## config.mk

```make
export PLATFORM = asap7
export DESIGN_NAME = dp_accumulator_flat
export DESIGN_NICKNAME = d
export VERILOG_FILES = /design/src/rtl/dp_accumulator_pkg.sv /design/src/rtl/dp_accumulator_if.sv /design/src/rtl/dp_accumulator_lane_adder_tree.sv /design/src/rtl/dp_accumulator.sv /design/src/flat_wrapper.sv
export SDC_FILE = /design/constraint.sdc
export NUM_CORES = 1
export LEC_CHECK = 0
export BUFFER_PORTS_ARGS = -buffer_cell BUFx4_ASAP7_75t_R
export CAP_MARGIN = 20
export CELL_PAD_IN_SITES_DETAIL_PLACEMENT = 0
export CELL_PAD_IN_SITES_GLOBAL_PLACEMENT = 1
export CORE_MARGIN = 1
export CORE_UTILIZATION = 51
export CORNER = TC
export CTS_CLUSTER_DIAMETER = 40
export DETAILED_ROUTE_END_ITERATION = 10
export MAX_ROUTING_LAYER = M5
export PLACE_DENSITY = 0.95
export SYNTH_ARGS = -nofsm -noshare
export SYNTH_HDL_FRONTEND = slang
export SYNTH_HIERARCHICAL = 1
export SYNTH_MINIMUM_KEEP_SIZE = 0
export SYNTH_SLANG_ARGS = --single-unit
```

## constraint.sdc

```tcl
# times in ps, capacitances in fF
create_clock -name clk -period 3130 [get_ports clk]
set_input_delay 626 -clock clk [delete_from_list [all_inputs] [get_ports clk]]
set_output_delay 626 -clock clk [all_outputs]
set_load 2 [all_outputs]
```

## src/rtl/dp_accumulator_pkg.sv

```systemverilog
// Shared types and constants for the dot-product accumulator slice.
package mannix_dp_pkg;

    localparam int unsigned PROD_W_DEF = 17;
    localparam int unsigned ACC_W_DEF  = 32;

    localparam logic signed [ACC_W_DEF-1:0] ACC_MAX = {1'b0, {(ACC_W_DEF-1){1'b1}}};
    localparam logic signed [ACC_W_DEF-1:0] ACC_MIN = {1'b1, {(ACC_W_DEF-1){1'b0}}};

    typedef enum logic [1:0] {
        IDLE = 2'd0,
        ACC  = 2'd1,
        OUT  = 2'd2
    } dp_acc_state_t;

endpackage

```

## src/rtl/dp_accumulator_if.sv

```systemverilog
// Control, product-beat and result handshake bundle of the dot-product accumulator.
interface dp_accumulator_if
    import mannix_dp_pkg::*;
#(
    parameter int unsigned N_LANES = 4,
    parameter int unsigned PROD_W  = PROD_W_DEF,
    parameter int unsigned ACC_W   = ACC_W_DEF,
    parameter int unsigned LEN_W   = 16
);

    logic                       start;
    logic [LEN_W-1:0]           cfg_beats;
    logic                       in_valid;
    logic                       in_ready;
    logic [N_LANES*PROD_W-1:0]  in_prod;
    logic                       out_valid;
    logic                       out_ready;
    logic signed [ACC_W-1:0]    out_data;
    logic                       out_sat;
    logic                       busy;

    modport master (
        output start, cfg_beats, in_valid, in_prod, out_ready,
        input  in_ready, out_valid, out_data, out_sat, busy
    );

    modport slave (
        input  start, cfg_beats, in_valid, in_prod, out_ready,
        output in_ready, out_valid, out_data, out_sat, busy
    );

endinterface

```

## src/rtl/dp_accumulator_lane_adder_tree.sv

```systemverilog
// Balanced binary adder tree reducing N_LANES signed products to one signed lane sum.
module lane_adder_tree #(
    parameter int unsigned N_LANES = 4,
    parameter int unsigned PROD_W  = 17,
    parameter int unsigned LVL     = $clog2(N_LANES),
    parameter int unsigned SUM_W   = PROD_W + LVL
) (
    input  logic [N_LANES*PROD_W-1:0] prod,
    output logic signed [SUM_W-1:0]   sum
);

    // Level 0 holds the sign-extended leaves; each further level halves the node count.
    for (genvar l = 0; l <= LVL; l++) begin : g_lvl
        logic signed [SUM_W-1:0] v [N_LANES >> l];
        for (genvar j = 0; j < (N_LANES >> l); j++) begin : g_node
            if (l == 0) begin : g_leaf
                assign v[j] = SUM_W'(signed'(prod[j*PROD_W +: PROD_W]));
            end else begin : g_add
                assign v[j] = g_lvl[l-1].v[2*j] + g_lvl[l-1].v[2*j+1];
            end
        end
    end

    assign sum = g_lvl[LVL].v[0];

endmodule

```

## src/rtl/dp_accumulator.sv

```systemverilog
// Accumulates adder-tree lane sums over a configured beat count and emits one saturated result.
module dp_accumulator
    import mannix_dp_pkg::*;
#(
    parameter int unsigned N_LANES = 4,
    parameter int unsigned PROD_W  = PROD_W_DEF,
    parameter int unsigned ACC_W   = ACC_W_DEF,
    parameter int unsigned LEN_W   = 16
) (
    input  logic           clk,
    input  logic           rst,
    dp_accumulator_if.slave bus
);

    localparam int unsigned LVL   = $clog2(N_LANES);
    localparam int unsigned SUM_W = PROD_W + LVL;

    localparam logic signed [ACC_W:0] SAT_MAX = {2'b00, {(ACC_W-1){1'b1}}};
    localparam logic signed [ACC_W:0] SAT_MIN = {2'b11, {(ACC_W-1){1'b0}}};

    dp_acc_state_t           state, state_n;
    logic [LEN_W-1:0]        beats, beats_n;
    logic [LEN_W-1:0]        cnt, cnt_n;
    logic signed [ACC_W-1:0] acc, acc_n;
    logic                    sat, sat_n;
    logic signed [ACC_W-1:0] odata_n;
    logic                    osat_n;

    logic signed [SUM_W-1:0] lane_sum;
    logic signed [ACC_W:0]   raw_sum;
    logic signed [ACC_W-1:0] sum_clamped;
    logic                    sum_ovf;
    logic                    fire;
    logic                    last_beat;

    lane_adder_tree #(
        .N_LANES (N_LANES),
        .PROD_W  (PROD_W),
        .LVL     (LVL),
        .SUM_W   (SUM_W)
    ) u_tree (
        .prod (bus.in_prod),
        .sum  (lane_sum)
    );

    // One guard bit above ACC_W is enough: a lane sum is far smaller than the accumulator range.
    always_comb begin
        raw_sum     = (ACC_W+1)'(acc) + (ACC_W+1)'(lane_sum);
        sum_ovf     = 1'b0;
        sum_clamped = ACC_W'(raw_sum);
        if (raw_sum > SAT_MAX) begin
            sum_clamped = ACC_W'(SAT_MAX);
            sum_ovf     = 1'b1;
        end else if (raw_sum < SAT_MIN) begin
            sum_clamped = ACC_W'(SAT_MIN);
            sum_ovf     = 1'b1;
        end
    end

    assign fire      = (state == ACC) && bus.in_ready && bus.in_valid;
    assign last_beat = (cnt == beats - LEN_W'(1));

    // Next-state and next-datapath decode.
    always_comb begin
        state_n = state;
        beats_n = beats;
        cnt_n   = cnt;
        acc_n   = acc;
        sat_n   = sat;
        odata_n = bus.out_data;
        osat_n  = bus.out_sat;
        unique case (state)
            IDLE: begin
                if (bus.start) begin
                    beats_n = bus.cfg_beats;
                    cnt_n   = '0;
                    acc_n   = '0;
                    sat_n   = 1'b0;
                    if (bus.cfg_beats == '0) begin
                        state_n = OUT;
                        odata_n = '0;
                        osat_n  = 1'b0;
                    end else begin
                        state_n = ACC;
                    end
                end
            end
            ACC: begin
                if (fire) begin
                    acc_n = sum_clamped;
                    sat_n = sat | sum_ovf;
                    cnt_n = cnt + LEN_W'(1);
                    if (last_beat) begin
                        state_n = OUT;
                        odata_n = sum_clamped;
                        osat_n  = sat | sum_ovf;
                    end
                end
            end
            OUT: begin
                if (bus.out_ready) begin
                    state_n = IDLE;
                end
            end
            default: state_n = IDLE;
        endcase
    end

    // Handshake flags are decoded from the next state so they are plain flops.
    always_ff @(posedge clk) begin
        if (rst) begin
            state         <= IDLE;
            beats         <= '0;
            cnt           <= '0;
            acc           <= '0;
            sat           <= 1'b0;
            bus.in_ready  <= 1'b0;
            bus.out_valid <= 1'b0;
            bus.out_data  <= '0;
            bus.out_sat   <= 1'b0;
            bus.busy      <= 1'b0;
        end else begin
            state         <= state_n;
            beats         <= beats_n;
            cnt           <= cnt_n;
            acc           <= acc_n;
            sat           <= sat_n;
            bus.in_ready  <= (state_n == ACC);
            bus.out_valid <= (state_n == OUT);
            bus.out_data  <= odata_n;
            bus.out_sat   <= osat_n;
            bus.busy      <= (state_n != IDLE);
        end
    end

endmodule

```

## src/flat_wrapper.sv

```systemverilog
// flat-port wrapper written by rule: the top's interface ports become plain ports
module dp_accumulator_flat import mannix_dp_pkg::*;
#(
    parameter int unsigned N_LANES = 4,
    parameter int unsigned PROD_W  = PROD_W_DEF,
    parameter int unsigned ACC_W   = ACC_W_DEF,
    parameter int unsigned LEN_W   = 16
)
  (clk, rst, bus_start, bus_cfg_beats, bus_in_valid, bus_in_prod, bus_out_ready, bus_in_ready, bus_out_valid, bus_out_data, bus_out_sat, bus_busy);
  dp_accumulator_if #(.N_LANES(N_LANES), .PROD_W(PROD_W), .ACC_W(ACC_W), .LEN_W(LEN_W)) bus_i ();
  input  logic clk;
  input  logic rst;
  input wire logic [$bits(bus_i.start)-1:0] bus_start;
  input wire logic [$bits(bus_i.cfg_beats)-1:0] bus_cfg_beats;
  input wire logic [$bits(bus_i.in_valid)-1:0] bus_in_valid;
  input wire logic [$bits(bus_i.in_prod)-1:0] bus_in_prod;
  input wire logic [$bits(bus_i.out_ready)-1:0] bus_out_ready;
  output wire logic [$bits(bus_i.in_ready)-1:0] bus_in_ready;
  output wire logic [$bits(bus_i.out_valid)-1:0] bus_out_valid;
  output wire logic [$bits(bus_i.out_data)-1:0] bus_out_data;
  output wire logic [$bits(bus_i.out_sat)-1:0] bus_out_sat;
  output wire logic [$bits(bus_i.busy)-1:0] bus_busy;
  assign bus_i.start = bus_start;
  assign bus_i.cfg_beats = bus_cfg_beats;
  assign bus_i.in_valid = bus_in_valid;
  assign bus_i.in_prod = bus_in_prod;
  assign bus_i.out_ready = bus_out_ready;
  assign bus_in_ready = bus_i.in_ready;
  assign bus_out_valid = bus_i.out_valid;
  assign bus_out_data = bus_i.out_data;
  assign bus_out_sat = bus_i.out_sat;
  assign bus_busy = bus_i.busy;
  dp_accumulator #(.N_LANES(N_LANES), .PROD_W(PROD_W), .ACC_W(ACC_W), .LEN_W(LEN_W)) u_core (.clk(clk), .rst(rst), .bus(bus_i));
endmodule
```

==> flow_summary.yaml, run 1 <==
cts:
  htreeDepth: 3
  cts.repair.resized: 0
  clkTransAtPathRegs_ps: 34
  clock_latency_ps: 70
  root_buffer: "BUFx4"
  cts_made_buffers: 9
  clock-sinks: 101
  cts_tree: "built"
  cts_setup_buffers: 0
  clockBufferDepth: 2
  cts_hold_buffers: 0
yosys:
  yosys_warnings: 34
  yosysUniqueCellTypes: 39
  ys_ff_latch: 101
  synth_fp_nets: 1198
  yosys_most_used_dff: "DFFHQNx1"
  syn_area_um2: 131.4
  synth.avg_cell_area_um2: 0.1223
  syn_inst: 1074
  synthArstFlopShare_pct: 0
  ys_seq_area_share_pct: 22.42
floorplan:
  core_area_um2: 254.6
  fp.dieW_um: 18.05
  die_h_um: 18.05
  dieArea_um2: 325.8
  pin_count: 125
  row_count: 59
  start_util_pct: 51.59
setup_path:
  critPathRequiredTime_ps: 3192
  cp_max_fo: 36
  cp_data_arrival_time_ps: 1737
  path_class: "in -> reg"
  critPathLaunchType: "primary input"
  crit_path_cell_trace: "BUFx4 > FAx1 > INVx1 > FAx1 > XOR2x2 > AND2x2 > OA211x2 > AOI221x1 > AO21x1 > BUFx3 > INVx1 > MAJx2 > OA21x2 > AO21x1 > OA211x2 > AO221x1 > OA21x2 > FAx1 > OAI21x1 > OR3x1 > INVx1 > AO221x1 > OR3x1 > OA211x2"
  crit_path_end_kind: "flip-flop"
  critPathSlowestCell: "FAx1"
  cpPeakStageDelay_ps: 148
route:
  vias: 9579
  drt_iter0_drc: 312
  route.detailed.drc: 0
  dr_wl_m3_mm: 1.197
  wl_mm: 2.477
  post_drt_wl_per_cell_um: 1.929
  wl_m2_mm: 1.030
  route.m4.wl_um: 200
  drt_pass1_iterations: 4
  ant_nets: 0
  vias_per_cell: 7.460
final_layout:
  fillers: 1367
  area_growth_pct: 11.03
  num_antenna_cells: 0
  final_nets: 1285
  layout_commonest_cell: "INVx1"
  final_area_um2: 145.9
  post_route_cells_drive_above_1_share_pct: 42.97
  layout_common_cells: "INVx1, BUFx4, DFFHQNx1"
sta:
  finalMaxSlewViolations: 0
  hold_ws_ps: 65.06
  max_freq_ghz: 0.5970
  setup_tns_ps: 0
  skew_ps: 7.432
  worst_pin_slew_ps: 224.3
  final-hold-violation-count: 0
  relSlewSlack_pct: 29.90
  rsz0062_at_grt: "no"
  finalSetupViolations: 0
  period_share_pct: 53.52
  timing.final.crit_period_ps: 1675
place:
  portBuffers: 124
  place_area_um2: 143.8
  post-dp-hpwl_mm: 1.925
  gp_congestion: 0.6251
global_route:
  grt_pass1_vias: 8785
  grt_max_degree: 63
  grt_usage_pct: 12.00
  grt_pass1_wl_mm: 4.037
  grt_overflow: 0
pwr:
  p_per_area_mw_per_mm2: 1893
  p_total_uw: 276.1
  p_leak_nw: 122.6
  vdd_drop_max_uv: 893.9
job:
  maxCapViolCount: 0
status:
  status: "finished clean"
worst_hold_path:
  hold_class: "reg -> reg"
[layer usage]
metal	global-route usage [%]	part of all wire [%]	vias up
M7	-	0	-
M6	-	0	0
M5	2.080	2.0	0
M4	1.638	8.1	56
M3	18.46	48	507
M2	22.66	42	5234
M1	-	-	3782
[area by class of cell]
class	count	area [um2]	share of cell area [%]
clock buffers	10	1.356	0.9296
flip-flops and latches	101	29.45	20.19
clock inverters	6	0.7144	0.4898
multi-input cells	777	91.64	62.83
repair buffers	127	12.92	8.856
well taps	118	3.441	2.359
inverters	145	6.342	4.348
[report_power, final]
part	internal, mW	leakage, nW	switching [mW]	total [mW]
clock	0.00986	2.74	0.0154	0.0253
sequential	0.0482	22.5	0.00633	0.0545
combinational	0.105	97.3	0.0910	0.196
[synthesized netlist by cell type (all sizes together), types with 5 or more instances]
master,number,area share [%]
INV,145,4.8
DFFHQN,101,22
NAND2,73,4.9
XNOR2,72,8.8
AND2,62,4.1
OA211,61,5.4
AO21,56,3.7
BUF,51,3.0
OA21,49,3.8
AND3,45,3.0
XOR2,39,4.8
NOR2,37,2.5
FA,35,5.4
OR3,35,2.3
OR2,32,2.1
AND4,22,1.7
AOI21,22,2.0
MAJ,19,1.9
OR4,16,1.2
AO32,14,1.2
OAI21,13,1.2
AOI211,11,1.5
OA22,9,1.0
AO211,8,1.4
AO221,8,0.89
AO22,8,0.80
OR5,7,0.62
AO31,6,1.1
AND5,5,0.71
[worst max-delay path, delay by kind of cell]
kind / cells / cell delay, ps
fa+ha+maj: 4 / 350
compound gates: 11 / 401
xor+xnor: 1 / 53
simple gates: 3 / 100
buf+inv: 5 / 193
[logic make-up (layout without fill, tap and decap cells)]
logic type,after synthesis,after routing,share of synthesized area [%]
AO/OA/AOI/OAI,274,274,25.14
XOR/XNOR,111,111,13.60
adder cells (fa/ha/maj),54,54,7.336
buffers and inverters,196,288,7.825
flip-flops,101,101,22.42
AND/OR/NAND/NOR,338,338,23.68
[state kept, by name, summed over array words and instances, names as in the netlist]
register and flops:
u_core/bus.out_sat 1, u_core/bus.out_valid 1, u_core/cnt 16, u_core/beats 16, u_core/sat 1, u_core/bus.out_data 32, u_core/acc 32, u_core/bus.busy 1
u_core/state 1
[worst paths after layout]
| check | startpoint | end | slack, ps | depth (start not counted) |
|---|---|---|---|---|
| setup / recovery | bus_in_prod[26] | u_core/acc[24] | 1455 | 24 |
| hold / removal | u_core/bus.out_data[18] | u_core/bus.out_data[18] | 65 | 2 |
| setup reg to reg | u_core/acc[18] | u_core/acc[24] | 2392 | 15 |
| hold reg to reg | u_core/bus.out_data[18] | u_core/bus.out_data[18] | 65 | 2 |
[through the flow]
stage | worst slack (ps) | instances | util (%)
2_1_floorplan | 1655 | 1074 | -
3_3_place_gp | 1412 | 1268 | 56.47
3_5_place_dp | 1389 | 1268 | 56.47
4_1_cts | 1463 | 1284 | 57.28
5_1_grt | 1421 | 1284 | 57.28
6_report | 1455 | 1284 | 57.28
(Power assumes the default switching activity.)
==> run 2, diff against run 1 <==
--- a/config.mk
+++ b/config.mk
@@ -5,17 +5,18 @@
 export SDC_FILE = /design/constraint.sdc
 export NUM_CORES = 1
 export LEC_CHECK = 0
+export ABC_AREA = 1
 export BUFFER_PORTS_ARGS = -buffer_cell BUFx4_ASAP7_75t_R
 export CAP_MARGIN = 20
 export CELL_PAD_IN_SITES_DETAIL_PLACEMENT = 0
 export CELL_PAD_IN_SITES_GLOBAL_PLACEMENT = 1
 export CORE_MARGIN = 1
-export CORE_UTILIZATION = 51
+export CORE_UTILIZATION = 47
 export CORNER = TC
 export CTS_CLUSTER_DIAMETER = 40
 export DETAILED_ROUTE_END_ITERATION = 10
 export MAX_ROUTING_LAYER = M5
-export PLACE_DENSITY = 0.95
+export PLACE_DENSITY = 0.92
 export SYNTH_ARGS = -nofsm -noshare
 export SYNTH_HDL_FRONTEND = slang
 export SYNTH_HIERARCHICAL = 1
==> constraint.sdc (replaced) <==
# times in ps, capacitances in fF
create_clock -name clk -period 1660 [get_ports clk]
set_input_delay 332 -clock clk [delete_from_list [all_inputs] [get_ports clk]]
set_output_delay 332 -clock clk [all_outputs]
set_load 2 [all_outputs]
==> flow_summary.yaml, run 2 <==
status:
  status: "finished clean"
global_route:
  grt_usage_pct: 11.91
  grt_max_degree: 57
  grt_pass1_vias: 9929
  grt_pass1_wl_mm: 4.666
  grt_overflow: 0
sta:
  hold_ws_ps: 60.03
  rsz0062_at_grt: "no"
  relSlewSlack_pct: 23.40
  setup_ws_ps: 365.7
  finalMaxSlewViolations: 0
  period_share_pct: 77.97
  setup_tns_ps: 0
  finalSetupViolations: 0
  max_freq_ghz: 0.7726
  timing.final.crit_period_ps: 1294
  final-hold-violation-count: 0
  worst_pin_slew_ps: 245.1
  skew_ps: 7.538
setup_path:
  path_buf_inv: 6
  critPathSlowestCell: "INVx1"
  reg2reg_slack_ps: 963
  cp_max_fo: 16
  critPathRequiredTime_ps: 1711
  r2r_cells: 18
  worstReg2RegStart: "u_core/acc[13]"
  crit_path_end_kind: "flip-flop"
  cpPeakStageDelay_ps: 100
  cp_data_arrival_time_ps: 1345
  r2r-end: "u_core/bus.out_data[8]"
  cpMostUsedCell: "INVx1"
  path_class: "in -> reg"
  crit_family: "simple AND/OR/NAND/NOR gates"
  critPathLaunchType: "primary input"
job:
  maxCapViolCount: 0
final_layout:
  layout_common_cells: "INVx1, BUFx4, NAND2x1"
  ff_latch_area_um2: 29.45
  fillers: 1624
  num_antenna_cells: 0
  final_nets: 1519
  post_route_cells_drive_above_1_share_pct: 30.43
  top_regs: "u_core/acc: 32 flops, u_core/bus.out_data: 32 flops"
  multi_input_area_um2: 102.4
  area_growth_pct: 10.76
  layout_commonest_cell: "INVx1"
  finalNonFillerCells: 1528
floorplan:
  pin_count: 125
  fp.dieW_um: 19.62
  core_area_um2: 303.3
  row_count: 64
  dieArea_um2: 384.9
  start_util_pct: 48.12
  die_h_um: 19.62
pwr:
  power_switching_uw: 268.4
  p_sw_share_pct: 49.92
  seq_power_share_pct: 18.7
  power.internal_uw: 269.1
  p_per_area_mw_per_mm2: 3326
  comb_power_share_pct: 73.7
  p_total_uw: 537.6
  clock_power_share_pct: 7.6
  p_leak_nw: 133.0
  vdd_drop_max_uv: 1135
cts:
  clock_latency_ps: 71
  cts_setup_buffers: 0
  htreeDepth: 3
  clock-sinks: 101
  cts.repair.resized: 0
  clockBufferDepth: 2
  cts_made_buffers: 9
  root_buffer: "BUFx4"
  clkTransAtPathRegs_ps: 34
  cts_hold_buffers: 0
  cts_tree: "built"
route:
  vias: 10470
  drt_iter0_drc: 190
  wl_mm: 2.856
  post_drt_wl_per_cell_um: 1.869
  ant_nets: 0
  vias_per_cell: 6.854
  route.detailed.drc: 0
  drt_pass1_iterations: 4
place:
  dpl.cell_count: 1512
  portBuffers: 124
  gp_congestion: 0.6850
  post-dp-hpwl_mm: 2.348
  post-place-ws_ps: 293.8
yosys:
  synth_top_area_share_pct: 20.18
  syn_inst: 1296
  syn_area_um2: 145.9
  ys_seq_area_share_pct: 20.18
  synth.avg_cell_area_um2: 0.1126
  synthTopCellsByCount: "INVx1, NAND2x1, OAI21x1"
  synth_area_leader_cell: "DFFHQNx1"
  yosys_warnings: 34
  ys_ff_latch: 101
  yosys_most_used_dff: "DFFHQNx1"
  synthTopCellsByArea: "DFFHQNx1, OAI21x1, AOI21x1"
  yosysUniqueCellTypes: 35
  synthArstFlopShare_pct: 0
  synth_fp_nets: 1420
  synth_most_common_cell: "INVx1"
worst_hold_path:
  hold_depth: 1
  hold_class: "reg -> reg"
  hold_path_startpoint: "u_core/cnt[13]"
  holdPathEnd: "u_core/cnt[13]"
==> run 2: power groups by stage <==
stage | registers [mW] | clock network (mW) | logic [mW]
final | 0.101 | 0.0408 | 0.396
after global routing | 0.101 | 0.0434 | 0.416
after CTS | 0.101 | 0.0410 | 0.397
after detailed placement | 0.104 | 0 | 0.396
after global placement | 0.104 | 0 | 0.394
after floorplan | 0.103 | 0 | 0.347
==> run 2: worst max path at each step <==
stage	start	end	slack, ps	cells after the start
after floorplan	bus_in_prod[1]	u_core/acc[15]	508	28
after global placement	bus_in_prod[5]	u_core/acc[15]	314	26
after detailed placement	bus_in_prod[1]	u_core/acc[15]	294	28
after CTS	bus_in_prod[1]	u_core/bus.out_data[8]	367	30
after global routing	bus_in_prod[22]	u_core/bus.out_data[8]	318	28
final	bus_in_prod[1]	u_core/bus.out_data[8]	366	30
==> run 2: area by class of cell <==
class	instances	share of cell area [%]
clock inverter	7	0.6585
sequential	101	18.22
inverter	249	6.802
timing repair buffer	129	8.101
tap	128	2.309
multi-input combinational	905	63.34
clock buffer	9	0.5683
==> run 2: metrics by stage <==
step	instance area [um2]	util [%]
2_1_floorplan	145.9	-
4_1_cts	161.6	53.29
5_1_grt	161.6	53.29
6_report	161.6	53.29
3_3_place_gp	159.6	52.64
3_5_place_dp	159.6	52.64
==> run 2: routing by layer <==
metal,GRT usage (%),up-vias,wire length (um)
M4,1.836,57,254
M5,1.790,0,67
M1,-,4221,-
M3,18.07,475,1342
M6,-,0,0
M2,22.70,5720,1191
M7,-,-,0
==> run 2: logic make-up after synthesis <==
family	Yosys count	share of synthesized area [%]
AO/OA/AOI/OAI	396	29.53
AND/OR/NAND/NOR	395	26.99
buffers and inverters	290	9.662
flip-flops	101	20.18
XOR/XNOR	78	8.653
adder cells (fa/ha/maj)	36	4.986
==> run 3, diff against run 2 <==
--- a/config.mk
+++ b/config.mk
@@ -5,18 +5,18 @@
 export SDC_FILE = /design/constraint.sdc
 export NUM_CORES = 1
 export LEC_CHECK = 0
-export ABC_AREA = 1
+export ABC_AREA = 0
 export BUFFER_PORTS_ARGS = -buffer_cell BUFx4_ASAP7_75t_R
 export CAP_MARGIN = 20
 export CELL_PAD_IN_SITES_DETAIL_PLACEMENT = 0
 export CELL_PAD_IN_SITES_GLOBAL_PLACEMENT = 1
 export CORE_MARGIN = 1
-export CORE_UTILIZATION = 47
+export CORE_UTILIZATION = 42
 export CORNER = TC
 export CTS_CLUSTER_DIAMETER = 40
 export DETAILED_ROUTE_END_ITERATION = 10
 export MAX_ROUTING_LAYER = M5
-export PLACE_DENSITY = 0.92
+export PLACE_DENSITY = 0.87
 export SYNTH_ARGS = -nofsm -noshare
 export SYNTH_HDL_FRONTEND = slang
 export SYNTH_HIERARCHICAL = 1
==> constraint.sdc (replaced) <==
# times in ps, capacitances in fF
create_clock -name clk -period 1172 [get_ports clk]
set_input_delay 234.4 -clock clk [delete_from_list [all_inputs] [get_ports clk]]
set_output_delay 234.4 -clock clk [all_outputs]
set_load 2 [all_outputs]
==> flow_summary.yaml, run 3 (same netlist as run 1, synthesis figures left out) <==
setup_path:
  worstReg2RegStart: "u_core/acc[2]"
  cpPeakStageDelay_ps: 65
  crit_path_end_kind: "flip-flop"
  cpMostUsedCell: "FAx1"
  cp_data_arrival_time_ps: 1149
  cp_max_fo: 11
  critPathSlowestCell: "FAx1"
  path_buf_inv: 5
  critPathRequiredTime_ps: 1227
  path_class: "in -> reg"
  setup.worst_path.start: "bus_in_prod[1]"
  critPathLaunchType: "primary input"
  crit_family: "compound AO/OA/AOI/OAI gates"
global_route:
  grt_pass1_wl_mm: 4.118
  grt_usage_pct: 10.43
  grt_pass1_vias: 8762
  grt_max_degree: 48
  grt_overflow: 0
final_layout:
  fillers: 1583
  layout_common_cells: "INVx1, BUFx4, DFFHQNx1"
  layout_commonest_cell: "INVx1"
  final_nets: 1296
  post_route_cells_drive_above_1_share_pct: 43.50
  num_antenna_cells: 0
  top_regs: "u_core/acc: 32 flops, u_core/bus.out_data: 32 flops"
  area_growth_pct: 11.94
  postLayoutCoreUtil_pct: 47.45
  final_area_um2: 147.1
sta:
  relSlewSlack_pct: 25.71
  timing.final.crit_period_ps: 1094
  hold_ws_ps: 65.02
  max_freq_ghz: 0.9138
  setup_tns_ps: 0
  rsz0062_at_grt: "no"
  final-hold-violation-count: 0
  period_share_pct: 93.37
  worst_pin_slew_ps: 237.7
  finalSetupViolations: 0
  skew_ps: 6.900
  finalMaxSlewViolations: 0
place:
  portBuffers: 124
  post-dp-hpwl_mm: 2.034
  place_area_um2: 145.1
  gp_congestion: 0.6309
floorplan:
  fp.dieW_um: 19.69
  core_area_um2: 309.9
  start_util_pct: 42.39
  pin_count: 125
  row_count: 65
  die_h_um: 19.69
  dieArea_um2: 387.5
cts:
  htreeDepth: 3
  clock_latency_ps: 70
  cts_setup_buffers: 0
  root_buffer: "BUFx4"
  cts_tree: "built"
  cts_made_buffers: 9
  clockBufferDepth: 2
  cts_hold_buffers: 0
  clkTransAtPathRegs_ps: 33
  cts.repair.resized: 0
  clock-sinks: 101
route:
  wl_mm: 2.576
  ant_nets: 0
  drt_pass1_iterations: 4
  route.detailed.drc: 0
  vias: 9544
  vias_per_cell: 7.302
  drt_iter0_drc: 242
  post_drt_wl_per_cell_um: 1.971
status:
  status: "finished clean"
job:
  maxCapViolCount: 0
pwr:
  p_leak_nw: 123.4
  vdd_drop_max_uv: 1392
  p_per_area_mw_per_mm2: 5009
worst_hold_path:
  hold_path_startpoint: "u_core/bus.out_data[5]"
  hold_class: "reg -> reg"
run 3: metrics by stage:
step,cells,worst slack (ps),total power [mW]
CTS,1307,74.56,0.7385
detailed placement,1291,0.2106,0.6816
floorplan,1074,88.75,0.6145
global route,1307,43.46,0.7650
finish,1307,77.65,0.7367
global placement,1291,15.48,0.6789
run 3: cell type report:
class / count / area [um2] / area share, %
clock buffers: 9 / 0.9185 / 0.6246
repair buffers: 138 / 13.88 / 9.439
multi-input cells: 777 / 91.64 / 62.31
clock inverters: 7 / 1.035 / 0.7039
well taps: 130 / 3.791 / 2.578
inverters: 145 / 6.342 / 4.313
flip-flops and latches: 101 / 29.45 / 20.03
run 3: worst register-to-register path: cells and delay by family (launching register included):
kind / cells / stage delay (ps)
simple gates: 2 / 82
flops: 1 / 60
compound gates: 9 / 287
buf+inv: 3 / 99
fa+ha+maj: 1 / 66
run 3: path summary, 6_finish.rpt:
check | endpoint | slack, ps | cells after the start
worst max register to register | u_core/bus.out_data[29] | 565 | 15
worst min-delay path | u_core/bus.out_data[5] | 65 | 2
worst max-delay path | u_core/bus.out_data[29] | 78 | 27
worst min register to register | u_core/bus.out_data[5] | 65 | 2
run 3: per-layer routing:
layer | wire [um] | GRT usage, % | vias up
M7 | 0 | - | -
M5 | 56 | 1.859 | 0
M2 | 1076 | 19.31 | 5210
M3 | 1241 | 15.86 | 476
M1 | - | - | 3803
M4 | 201 | 1.860 | 55
M6 | 0 | - | 0
run 3: report_power, final:
| group | leakage [nW] | switching, mW | internal (mW) |
|---|---|---|---|
| registers | 22.5 | 0.0174 | 0.129 |
| logic | 98.7 | 0.245 | 0.286 |
| clock network | 2.15 | 0.0412 | 0.0185 |
